$ cat config.mk
export PLATFORM = asap7
export DESIGN_NAME = pipeline_hazard_ctrl
export DESIGN_NICKNAME = d
export VERILOG_FILES = /design/src/rtl/pipeline_pkg.sv /design/src/rtl/hazard_fwd_unit.sv /design/src/rtl/pipeline_hazard_ctrl.sv
export SDC_FILE = /design/constraint.sdc
export NUM_CORES = 1
export LEC_CHECK = 0
export BUFFER_PORTS_ARGS = -buffer_cell BUFx4_ASAP7_75t_R
export CAP_MARGIN = 20
export CORE_AREA = 1 1 10.2 10.4
export CORNER = TC
export DETAILED_ROUTE_END_ITERATION = 10
export DIE_AREA = 0 0 11.2 11.4
export GPL_ROUTABILITY_DRIVEN = 0
export MAX_ROUTING_LAYER = M5
export PLACE_DENSITY = 0.64
export RECOVER_POWER = 100
export SLEW_MARGIN = 30
export SYNTH_ARGS = -nofsm -noshare
export SYNTH_HDL_FRONTEND = slang
export SYNTH_SLANG_ARGS = --single-unit
export TNS_END_PERCENT = 10
$ cat constraint.sdc
# times in ps, capacitances in fF
create_clock -name clk -period 360 [get_ports clk]
set_input_delay 0 -clock clk [delete_from_list [all_inputs] [get_ports clk]]
set_output_delay 0 -clock clk [all_outputs]
set_load 2 [all_outputs]
$ cat src/rtl/pipeline_pkg.sv
// Shared encodings for the 16-bit core: opcodes, hazard-controller FSM states and
// operand-forwarding selects used by Decode, Execute and the hazard controller.
package pipeline_pkg;

  localparam logic [3:0] OP_NOP    = 4'b0000;
  localparam logic [3:0] OP_ADD    = 4'b0001;
  localparam logic [3:0] OP_SUB    = 4'b0010;
  localparam logic [3:0] OP_AND    = 4'b0011;
  localparam logic [3:0] OP_OR     = 4'b0100;
  localparam logic [3:0] OP_XOR    = 4'b0101;
  localparam logic [3:0] OP_JUMP   = 4'b0110;
  localparam logic [3:0] OP_JUMPL  = 4'b0111;
  localparam logic [3:0] OP_JUMPG  = 4'b1000;
  localparam logic [3:0] OP_JUMPE  = 4'b1001;
  localparam logic [3:0] OP_JUMPNE = 4'b1010;
  localparam logic [3:0] OP_CMP    = 4'b1011;
  localparam logic [3:0] OP_LOAD   = 4'b1100;
  localparam logic [3:0] OP_STORE  = 4'b1101;
  localparam logic [3:0] OP_LDI    = 4'b1110;
  localparam logic [3:0] OP_MOV    = 4'b1111;

  typedef enum logic [1:0] {
    ST_RUN     = 2'd0,
    ST_FLUSH   = 2'd1,
    ST_MEMWAIT = 2'd2
  } state_t;

  localparam logic [1:0] FWD_RF  = 2'b00;
  localparam logic [1:0] FWD_EX  = 2'b01;
  localparam logic [1:0] FWD_MEM = 2'b10;

  // Conditional jumps read the flags written by CMP.
  function automatic logic is_cond_jump(input logic [3:0] op);
    return (op >= OP_JUMPL) && (op <= OP_JUMPNE);
  endfunction

endpackage

$ cat src/rtl/hazard_fwd_unit.sv
// Combinational register-index compare: forwarding selects per source plus
// load-use and CMP->conditional-jump hazard detects.
module hazard_fwd_unit
  import pipeline_pkg::*;
(
  input  logic       id_valid,
  input  logic [3:0] id_opcode,
  input  logic [5:0] id_src1_idx,
  input  logic [5:0] id_src2_idx,
  input  logic       id_use_src1,
  input  logic       id_use_src2,
  input  logic [3:0] ex_opcode,
  input  logic [5:0] ex_dest_idx,
  input  logic       ex_we,
  input  logic [5:0] mem_dest_idx,
  input  logic       mem_we,
  output logic [1:0] fwd_sel1,
  output logic [1:0] fwd_sel2,
  output logic       load_use,
  output logic       flag_hazard
);

  // A LOAD result does not exist in Execute yet, so it can only come from Mem.
  function automatic logic [1:0] pick_fwd(input logic use_src, input logic [5:0] src,
                                          input logic [3:0] ex_op, input logic [5:0] ex_dst,
                                          input logic ex_wr, input logic [5:0] mem_dst,
                                          input logic mem_wr);
    if (use_src && ex_wr && ex_dst == src && ex_op != OP_LOAD) return FWD_EX;
    if (use_src && mem_wr && mem_dst == src)                   return FWD_MEM;
    return FWD_RF;
  endfunction

  logic src1_hit_ex;
  logic src2_hit_ex;

  always_comb begin
    fwd_sel1    = pick_fwd(id_use_src1, id_src1_idx, ex_opcode, ex_dest_idx, ex_we,
                           mem_dest_idx, mem_we);
    fwd_sel2    = pick_fwd(id_use_src2, id_src2_idx, ex_opcode, ex_dest_idx, ex_we,
                           mem_dest_idx, mem_we);
    src1_hit_ex = id_use_src1 && (id_src1_idx == ex_dest_idx);
    src2_hit_ex = id_use_src2 && (id_src2_idx == ex_dest_idx);
    load_use    = id_valid && (ex_opcode == OP_LOAD) && ex_we && (src1_hit_ex || src2_hit_ex);
    flag_hazard = id_valid && (ex_opcode == OP_CMP) && is_cond_jump(id_opcode);
  end

endmodule

$ cat src/rtl/pipeline_hazard_ctrl.sv
// Decode->Execute->Mem sequencer: stalls, bubbles, jump flushes, memory freeze,
// forwarding selects, mem-wait timeout flag and a saturating stall counter.
module pipeline_hazard_ctrl
  import pipeline_pkg::*;
#(
  parameter int FLUSH_CYCLES = 2,
  parameter int MEM_TIMEOUT  = 15,
  parameter int CNT_W        = 16
) (
  input  logic             clk,
  input  logic             reset,
  input  logic             id_valid,
  input  logic [3:0]       id_opcode,
  input  logic [5:0]       id_src1_idx,
  input  logic [5:0]       id_src2_idx,
  input  logic             id_use_src1,
  input  logic             id_use_src2,
  input  logic [3:0]       ex_opcode,
  input  logic [5:0]       ex_dest_idx,
  input  logic             ex_we,
  input  logic [5:0]       mem_dest_idx,
  input  logic             mem_we,
  input  logic             ex_jump_taken,
  input  logic             mem_busy,
  output logic             pc_stall,
  output logic             id_stall,
  output logic             ex_bubble,
  output logic             flush_if_id,
  output logic [1:0]       fwd_sel1,
  output logic [1:0]       fwd_sel2,
  output logic             mem_timeout_err,
  output logic [CNT_W-1:0] stall_count
);

  localparam int FC_W = $clog2(FLUSH_CYCLES + 1);
  localparam int TO_W = $clog2(MEM_TIMEOUT + 1);
  localparam logic [FC_W-1:0] FLUSH_RELOAD = FC_W'(FLUSH_CYCLES - 1);
  localparam logic [TO_W-1:0] TO_LIMIT     = TO_W'(MEM_TIMEOUT);
  localparam logic [TO_W-1:0] TO_LAST      = TO_W'(MEM_TIMEOUT - 1);

  state_t          state;
  logic [FC_W-1:0] flush_cnt;
  logic [TO_W-1:0] wait_cnt;

  logic [1:0] raw_sel1;
  logic [1:0] raw_sel2;
  logic       load_use;
  logic       flag_hazard;
  logic       wait_act;
  logic       flushing;
  logic       hazard_stall;

  hazard_fwd_unit u_fwd (
    .id_valid     (id_valid),
    .id_opcode    (id_opcode),
    .id_src1_idx  (id_src1_idx),
    .id_src2_idx  (id_src2_idx),
    .id_use_src1  (id_use_src1),
    .id_use_src2  (id_use_src2),
    .ex_opcode    (ex_opcode),
    .ex_dest_idx  (ex_dest_idx),
    .ex_we        (ex_we),
    .mem_dest_idx (mem_dest_idx),
    .mem_we       (mem_we),
    .fwd_sel1     (raw_sel1),
    .fwd_sel2     (raw_sel2),
    .load_use     (load_use),
    .flag_hazard  (flag_hazard)
  );

  // The cycle mem_busy drops still counts as a wait cycle; the pipeline releases a cycle later.
  always_comb begin
    wait_act     = mem_busy || (state == ST_MEMWAIT);
    flushing     = !wait_act && (ex_jump_taken || (state == ST_FLUSH));
    hazard_stall = !wait_act && !flushing && (load_use || flag_hazard);
    pc_stall     = 1'b0;
    id_stall     = 1'b0;
    ex_bubble    = 1'b0;
    flush_if_id  = 1'b0;
    fwd_sel1     = FWD_RF;
    fwd_sel2     = FWD_RF;
    if (!reset) begin
      pc_stall    = wait_act || hazard_stall;
      id_stall    = wait_act || hazard_stall;
      ex_bubble   = hazard_stall;
      flush_if_id = flushing;
      fwd_sel1    = hazard_stall ? FWD_RF : raw_sel1;
      fwd_sel2    = hazard_stall ? FWD_RF : raw_sel2;
    end
  end

  always_ff @(posedge clk) begin
    if (reset) begin
      state           <= ST_RUN;
      flush_cnt       <= '0;
      wait_cnt        <= '0;
      mem_timeout_err <= 1'b0;
      stall_count     <= '0;
    end else begin
      if (pc_stall && stall_count != '1) stall_count <= stall_count + CNT_W'(1);

      if (mem_busy) begin
        if (wait_cnt != TO_LIMIT) wait_cnt <= wait_cnt + TO_W'(1);
        if (wait_cnt >= TO_LAST) mem_timeout_err <= 1'b1;
      end else begin
        wait_cnt <= '0;
      end

      // Leaving MEMWAIT drops any pending flush; Execute still holds the jump and re-resolves it.
      if (mem_busy) begin
        state     <= ST_MEMWAIT;
        flush_cnt <= '0;
      end else if (state == ST_MEMWAIT) begin
        state <= ST_RUN;
      end else if (ex_jump_taken) begin
        if (FLUSH_CYCLES > 1) begin
          state     <= ST_FLUSH;
          flush_cnt <= FLUSH_RELOAD;
        end else begin
          state <= ST_RUN;
        end
      end else if (state == ST_FLUSH) begin
        flush_cnt <= flush_cnt - FC_W'(1);
        if (flush_cnt <= FC_W'(1)) state <= ST_RUN;
      end
    end
  end

endmodule

Yosys cells after proc, flatten, opt, wreduce, memory -nomap -nowiden
Cells that the tools add are included.
- register bits after elaboration: 25
- logic and storage cells: 96
- output and inout bits: 25
- reductions and logical operators: 40
- bitwise operators: 2
- equality and inequality tests: 13
- multiplexer cells: 28
- add/subtract/negate cells: 3
- magnitude comparators: 4
- operator list (kind ; count):
    $mux W2 ; 19
    $eq A6 B6 Y1 ; 6
    $logic_and A1 B1 Y1 ; 22
    $add A16 B1 Y16 const B ; 1
    $ne A16 B16 Y1 const B ; 1
    $mux W1 ; 9
    $eq A4 B4 Y1 const B ; 2
    $ne A4 B4 Y1 const B ; 2
    $reduce_and A2 Y1 ; 4
    $reduce_bool A4 Y1 ; 2
    $logic_or A1 B1 Y1 ; 5
    $add A4 B1 Y4 const B ; 1
    $ge A4 B3 Y1 const B ; 1
    $ge A4 B4 Y1 const B ; 1
    $le A4 B4 Y1 const B ; 1
    $reduce_bool A2 Y1 ; 2
    $reduce_or A2 Y1 ; 2
    $reduce_or A3 Y1 ; 1
    $eq A2 B1 Y1 const B ; 1
    $eq A2 B2 Y1 const B ; 1
    $le A2 B1 Y1 const B ; 1
    $logic_not A1 Y1 ; 2
    $not A1 Y1 ; 2
    $sub A2 B1 Y2 const B ; 1

Depth between registers and ports, before layout
Gate-level depths: netlist (run 1).
- depth in word-level cells: 10
- mapped depth: 7

Hierarchy
Synthesis (run 1) repeated with hierarchy kept, for this count alone.
- cells, all modules: 234
- area total of the unflattened synthesis: 27.687 um^2
- modules (own cells, without submodules) (module ; area each (um^2) ; cells an instance ; instances):
    pipeline_hazard_ctrl ; 21.214 ; 181 ; 1
    hazard_fwd_unit ; 6.474 ; 53 ; 1

Worst setup path after synthesis (run 1)
OpenSTA, ideal clock, no wires.
- kind: reg2reg
- from: reg stall_count[0]
- to: reg stall_count[9]
- stages on the path, launching flop included: 7
- arrival time: 312.7 ps
- path buffers: 0
- slack: 27.1 ps
- period minus slack after synthesis: 332.9 ps
- path through: DFFHQNx1 > OR5x2 > OR5x2 > NOR3x2 > NOR2x2 > NAND2x1 > OA211x2
- cells in the longest elaborated chain, start to end: 2
- elaborated cells between the ends (all ways): 3
- those cells by class: add/sub: 1; eq/ne: 1; reduce/logical: 1
- ends and longest elaborated chain (element ; RTL line ; source):
    start, declared ; pipeline_hazard_ctrl.sv:32 ; output logic [CNT_W-1:0] stall_count
    start signal, assigned ; pipeline_hazard_ctrl.sv:100 ; if (pc_stall && stall_count != '1) stall_count <= stall_count + CNT_W'(1);
    branches (longest 2 deep; another with $add A16 B1 Y16) ; - ;
Several ways; the timed one is not identified.
A chain may end at the register's enable or synchronous reset.

Worst setup path in the final report (run 1)
- from: reg state[1]
- to: out pc_stall
- cells in the longest elaborated chain, start to end: 9
- elaborated cells between the ends (all ways): 11
- those cells by class: eq/ne: 2; mux: 1; reduce/logical: 8
- ends and longest elaborated chain (element ; RTL line ; source):
    start, declared ; pipeline_hazard_ctrl.sv:41 ; state_t state;
    start signal, assigned ; pipeline_hazard_ctrl.sv:94 ; state <= ST_RUN;
    start signal, assigned ; pipeline_hazard_ctrl.sv:111 ; state <= ST_MEMWAIT;
    start signal, assigned ; pipeline_hazard_ctrl.sv:114 ; state <= ST_RUN;
    $eq A2 B2 Y1 ; pipeline_hazard_ctrl.sv:73 ; wait_act = mem_busy || (state == ST_MEMWAIT);
    $logic_or A1 B1 Y1 ; pipeline_hazard_ctrl.sv:73 ;
    $logic_not A1 Y1 ; pipeline_hazard_ctrl.sv:74, pipeline_hazard_ctrl.sv:75 ;
    $logic_and A1 B1 Y1 ; pipeline_hazard_ctrl.sv:74 ; flushing = !wait_act && (ex_jump_taken || (state == ST_FLUSH));
    $logic_not A1 Y1 ; pipeline_hazard_ctrl.sv:75 ; hazard_stall = !wait_act && !flushing && (load_use || flag_hazard);
    $logic_and A1 B1 Y1 (2 in series) ; pipeline_hazard_ctrl.sv:75 ;
    $logic_or A1 B1 Y1 (*) ; pipeline_hazard_ctrl.sv:83 ; pc_stall = wait_act || hazard_stall;
    $mux W1 (*) ; pipeline_hazard_ctrl.sv:82 ; if (!reset) begin
    end, declared ; pipeline_hazard_ctrl.sv:25 ; output logic pc_stall,
Every way passes the cells marked *; elsewhere a longest branch is shown, timed or not.

==> results of run 1 <==
## synthesized netlist by cell type, types with 2 or more instances
cell type	number
AND2x2	6
AND3x1	8
AND4x1	18
AND4x2	2
AND5x1	3
AO21x1	11
AO31x2	2
AO32x1	4
AOI211x1	6
AOI21x1	6
BUFx2	4
DFFHQNx1	25
INVx1	37
NAND2x1	2
NOR2x1	12
OA211x2	5
OA21x2	5
OAI21x1	2
OR2x2	4
OR2x4	2
OR3x1	14
OR4x1	4
OR4x2	2
OR5x2	2
XNOR2x2	25
## layout by cell type (no fill, tap or decap), types with 2 or more instances in the layout
cell type   n
AND2x2      7
AND3x1      8
AND4x1     18
AND4x2      2
AND5x1      3
AO21x1     11
AO31x2      2
AO32x1      4
AOI211x1    6
AOI21x1     6
BUFx2      15
BUFx4      64
DFFHQNx1   25
INVx1      37
NAND2x1     2
NOR2x1     12
OA211x2     5
OA21x2      5
OAI21x1     2
OR2x2       4
OR2x4       2
OR3x1      14
OR4x1       4
OR4x2       2
OR5x2       2
XNOR2x2    25
## cell type report
| class | count | area [um2] |
|---|---|---|
| Tap cell | 68 | 1.98 |
| Inverter | 37 | 1.62 |
| Clock buffer | 4 | 0.292 |
| Fill cell | 437 | 47.4 |
| Timing Repair Buffer | 76 | 7.42 |
| Sequential cell | 25 | 7.29 |
| Multi-Input combinational cell | 152 | 17.8 |
## cells by family after synthesis
group | count (synthesis) | synth area share [%]
xor gates and xnor gates | 25 | 14.8
and+or+nand+nor | 83 | 30.5
DFF | 25 | 26.9
AOI/OAI and AO/OA | 44 | 20.5
buffers and inverters | 42 | 7.36
## state kept, by name (all words and copies together), names as in the netlist
signal,cells
stall_count,16
mem_timeout_err,1
flush_cnt,2
wait_cnt,4
state,2
## worst max-delay path, cell delays in order, from the launching register on
cell and delay, ps:
DFFHQNx1 63, XNOR2x2 32, AND3x1 35, AND4x1 40, AO211x2 54, AND2x2 33, BUFx4 25
## per-stage QoR
| step | instances | utilization [%] |
|---|---|---|
| after floorplan | 219 | - |
| after global placement | 353 | 42.8 |
| after detailed placement | 353 | 42.8 |
| after CTS | 362 | 43.6 |
| after global routing | 362 | 43.4 |
| final | 362 | 43.4 |
## report_power, final
part	leakage (uW)	internal, uW	switching, uW
clock	0.000273	11.4	24.5
combinational	0.0278	29.3	20.2
sequential	0.00551	83.1	1.39
total	0.0336	124	46.1
## layer usage
metal  vias to the layer above  share of wire [%]  global-route usage (%)
M7                           -                  0                       -
M6                           0                  0                       -
M5                           0                2.0                    1.18
M4                          21                 12                    3.43
M3                         111                 48                    11.6
M2                        1142                 38                    11.6
M1                         924                  -                       -
## worst max path at each step
stage | cells after the start | slack [ps] | endpoint
finish | 6 | 24 | pc_stall
global route | 6 | 13 | pc_stall
CTS | 6 | 21 | pc_stall
detailed placement | 6 | 26 | stall_count[9]$_SDFFE_PP0P_
global placement | 6 | 30 | stall_count[9]$_SDFFE_PP0P_
floorplan | 6 | 27 | stall_count[9]$_SDFFE_PP0P_
==> flow_summary_export.csv, run 1 <==
group,metric,value,unit
critical_path,r2r_slack,25,ps
outcome,status,"finished, final reports clean",
synth,yosysSeqAreaShare,26.9,%
floorplanning,row_count,34,
sta,relSlewSlack,69.0,%
floorplanning,ios,66,
sta,slew_viol_final,0,
clock_network,clock-sinks,25,
grt,grt_overflow,0,
hold_path,min_path_cells,4,
clock_network,cts_setup_buffers,0,
place,portBuffers,65,
cells_and_area,syn_to_final_growth,34.1,%
sta,worst_clock_skew,4.77,ps
place,place_ws,26.1,ps
clock_network,cts.reportedPaths.clkPinSlew,43,ps
synth,netlist_top_cells_area,"DFFHQNx1, XNOR2x2, AND4x1",
route,route.m4.wl,71,um
clock_network,cts_tree,"done",
sta,finalCritPeriodShare,93.3,%
critical_path,critPathLaunch,"state[1]$_SDFFE_PP0P_",
cells_and_area,drive_gt1_share,47.6,%
floorplanning,start_util,32.4,%
sta,setup_ws,24.2,ps
floorplanning,die_y,11.4,um
sta,hold_viol,0,
power,leakagePower,0.0336,uW
power,power.density,4670,mW/mm2
critical_path,end_kind,"output port",
grt,grt_max_degree,17,
route,wl_m3,282,um
power,power,170,uW
cells_and_area,stdcell_area,36.4,um2
clock_network,cts_resized,0,
synth,async_flop_share,0,%
clock_network,clock_latency,50,ps
synth,synth.avg_cell_area,0.124,um2
clock_network,clockBufferDepth,2,
hold_path,min_to,"flush_cnt[1]$_SDFFE_PP0P_",
place,dpl.hpwl,497,um
floorplanning,die_w,11.2,um
grt,grt_pass1_vias,2247,
synth,yosysWarnings,1,
route,num_vias,2198,
sta,tns,0,ps
route,m2_length,221,um
cells_and_area,finish.net_count,336,
clock_network,h-tree-depth,1,
synth,synth_top_area_share,26.9,%
grt,grtUsageTotal,7.44,%
critical_path,cp.required,360,ps
job,cap_viol_max_count,0,
sta,holdWs,0.748,ps
sta,rsz0062_at_grt,"false",
route,drt_pass1_iterations,4,
hold_path,holdCritPathClass,"in2reg",
route,drc_errors,0,
route,post_drt_wl_per_cell,1.62,um
clock_network,cts_hold_buf,5,
sta,setup_violations,0,
hold_path,min-delay-start,"mem_busy",
synth,synth_cell_types,33,
clock_network,root_buffer,"BUFx2",
grt,grt_pass1_wl,976,um
route,drt-total-wl,587,um
synth,synthFlopType,"DFFHQNx1",
critical_path,worst-setup-path-type,"reg2out",
route,drtIter0Drc,57,
critical_path,worst_setup_path_start_kind,"flop",
route,vias_per_cell,6.07,
power,ir_drop,1130,uV
synth,synth-seq-cells,25,
clock_network,cts_buffers,3,
critical_path,worst_ep_arrival_time,336,ps
place,placed_area,35.9,um2
critical_path,r2r-start,"stall_count[2]$_SDFFE_PP0P_",
synth,netlist_instances,219,
critical_path,r2r_end,"stall_count[9]$_SDFFE_PP0P_",
synth,synth_area_leader_cell,"DFFHQNx1",
route,ant_nets,0,
sta,max_freq,2.98,GHz
floorplanning,core-area,83.8,um2
critical_path,rr_worst_depth,6,
synth,synth_area,27.1,um2
synth,syn-num-nets,260,
critical_path,critPathMaxFanout,15,
sta,tightest_slew,99.1,ps
sta,period_minus_slack,336,ps
cells_and_area,antenna_cells,0,
floorplanning,die-area,128,um2
Note: power is estimated with default switching activity, not from simulation.
==> inputs of run 2 (changes only) <==
PLACE_DENSITY = 0.53   (was 0.64)
==> run 2 against run 1 <==
Against the previous run:
- clock skew is essentially flat
- via count fell by 1.9%
- sequential power about the same
- first-iteration DRC count shrank 32%
- utilization rose by 0.10 points
- clock power grew 1%
- sequential share of layout area about the same
- sequential cell count stayed put
- fmax shrank 1.1%
- final area rose by 0.24%
==> flow_summary_export.csv, run 2 (synthesized netlist as in run 1, its figures left out) <==
group,metric,value,unit
grt,grt_pass1_vias,2214,
clock_network,clockBufferDepth,2,
place,post-place-cells,354,
cells_and_area,fin_cells,363,
floorplanning,die_w,11.2,um
floorplanning,core-area,83.8,um2
power,power.density,4680,mW/mm2
route,drtIter0Drc,39,
sta,rsz0062_at_grt,"false",
route,drt-total-wl,604,um
critical_path,path_cells,"XNOR2x2 > AND3x1 > AND4x1 > AO211x2 > AND2x2 > BUFx4",
place,portBuffers,65,
critical_path,worst-setup-path-type,"reg2out",
sta,finalCritPeriodShare,94.3,%
sta,setup_violations,0,
clock_network,cts_buffers,3,
outcome,status,"finished, final reports clean",
grt,grtUsageTotal,7.62,%
power,leakagePower,0.0337,uW
sta,hold_viol,0,
route,m2_length,241,um
floorplanning,die-area,128,um2
sta,tightest_slew,92.8,ps
clock_network,clock-sinks,25,
job,cap_viol_max_count,0,
sta,period_minus_slack,340,ps
route,drt_pass1_iterations,3,
sta,worst_clock_skew,4.81,ps
cells_and_area,top_regs,"stall_count x16, wait_cnt x4",
sta,relSlewSlack,71.0,%
route,post_drt_wl_per_cell,1.66,um
cells_and_area,top_register,"stall_count",
place,placed_area,36.0,um2
route,drc_errors,0,
critical_path,end_kind,"output port",
critical_path,worst_setup_path_start_kind,"flop",
clock_network,root_buffer,"BUFx2",
cells_and_area,layout_commonest_cell,"BUFx4",
route,top_layer_used,"M5",
grt,grt_pass1_wl,988,um
power,ir_drop,984,uV
cells_and_area,layout_common_cells,"BUFx4, INVx1, XNOR2x2, DFFHQNx1, AND4x1",
floorplanning,row_count,34,
clock_network,cts_tree,"done",
route,num_vias,2156,
route,route.m4.wl,60,um
sta,max_freq,2.95,GHz
cells_and_area,largest_reg_flops,16,
route,wl_m3,285,um
sta,slew_viol_final,0,
floorplanning,die_y,11.4,um
clock_network,cts.reportedPaths.clkPinSlew,42,ps
sta,setup_ws,20.5,ps
hold_path,holdCritPathClass,"in2reg",
clock_network,h-tree-depth,1,
sta,tns,0,ps
critical_path,critPathMaxFanout,15,
cells_and_area,syn_to_final_growth,34.4,%
cells_and_area,stdcell_area,36.5,um2
cells_and_area,finish.net_count,337,
critical_path,critPathMaxStageDelay,64,ps
floorplanning,ios,66,
cells_and_area,drive_gt1_share,47.8,%
sta,holdWs,1.19,ps
grt,grt_max_degree,17,
grt,grt_overflow,0,
critical_path,critPathSlowestCell,"DFFHQNx1",
cells_and_area,antenna_cells,0,
critical_path,cp.required,360,ps
place,dpl.hpwl,510,um
route,ant_nets,0,
critical_path,worst_ep_arrival_time,340,ps
place,place_ws,26.1,ps
floorplanning,start_util,32.4,%
route,vias_per_cell,5.94,
clock_network,clock_latency,50,ps
-- run 2: cell count changes in the layout (fill, tap and decap cells not counted), sizes merged --
| cell | previous run | this run |
|---|---|---|
| BUF | 80 | 81 |
-- run 2: final timing paths --
kind / startpoint / cells past startpoint / endpoint / slack, ps
max: state[1]$_SDFFE_PP0P_ / 6 / id_stall / 20
min: mem_busy / 4 / flush_cnt[1]$_SDFFE_PP0P_ / 1
min reg2reg: wait_cnt[3]$_SDFFE_PP0P_ / 1 / wait_cnt[3]$_SDFFE_PP0P_ / 60
max reg2reg: stall_count[2]$_SDFFE_PP0P_ / 6 / stall_count[9]$_SDFFE_PP0P_ / 25
-- run 2: area by class of cell --
cell class	count	area (um2)
clock buffers	4	0.292
multi-input cells	152	17.8
flip-flops and latches	25	7.29
fillers	455	47.3
inverters	37	1.62
well taps	68	1.98
repair buffers	77	7.51
-- run 2: layer usage --
| layer | vias to the layer above | GRT usage [%] |
|---|---|---|
| M1 | 926 | - |
| M2 | 1110 | 12.7 |
| M3 | 101 | 11.4 |
| M4 | 19 | 2.95 |
| M5 | 0 | 1.56 |
| M6 | 0 | - |
| M7 | - | - |
-- run 2: stage by stage --
stage / utilization (%) / total power [uW]
finish: 43.5 / 171
detailed placement: 43.0 / 138
global route: 43.5 / 176
floorplan: - / 117
CTS: 43.7 / 173
global placement: 43.0 / 138
-- run 2: worst max-delay path: cells and delay by family, from the launching register on --
kind | cells | cell delay (ps)
AOI/OAI and AO/OA | 1 | 54
xor gates and xnor gates | 1 | 33
DFF | 1 | 64
and+or+nand+nor | 3 | 109
buffers and inverters | 1 | 25
-- run 2: what timing repair did --
item / in CTS / in global routing
resized for setup: 0 / 0
hold endpoints to repair: 13 / 0
endpoints found under the setup margin: 0 / 0
hold buffers: 5 / 0
setup buffers: 0 / 0
-- run 2: report_power, final --
part	total, uW	internal [uW]	switching [uW]	leakage [uW]
Sequential	84.5	83.1	1.40	0.00551
Clock	36.3	11.4	24.9	0.000273
Combinational	49.9	29.5	20.3	0.0279
Total	171	124	46.6	0.0337
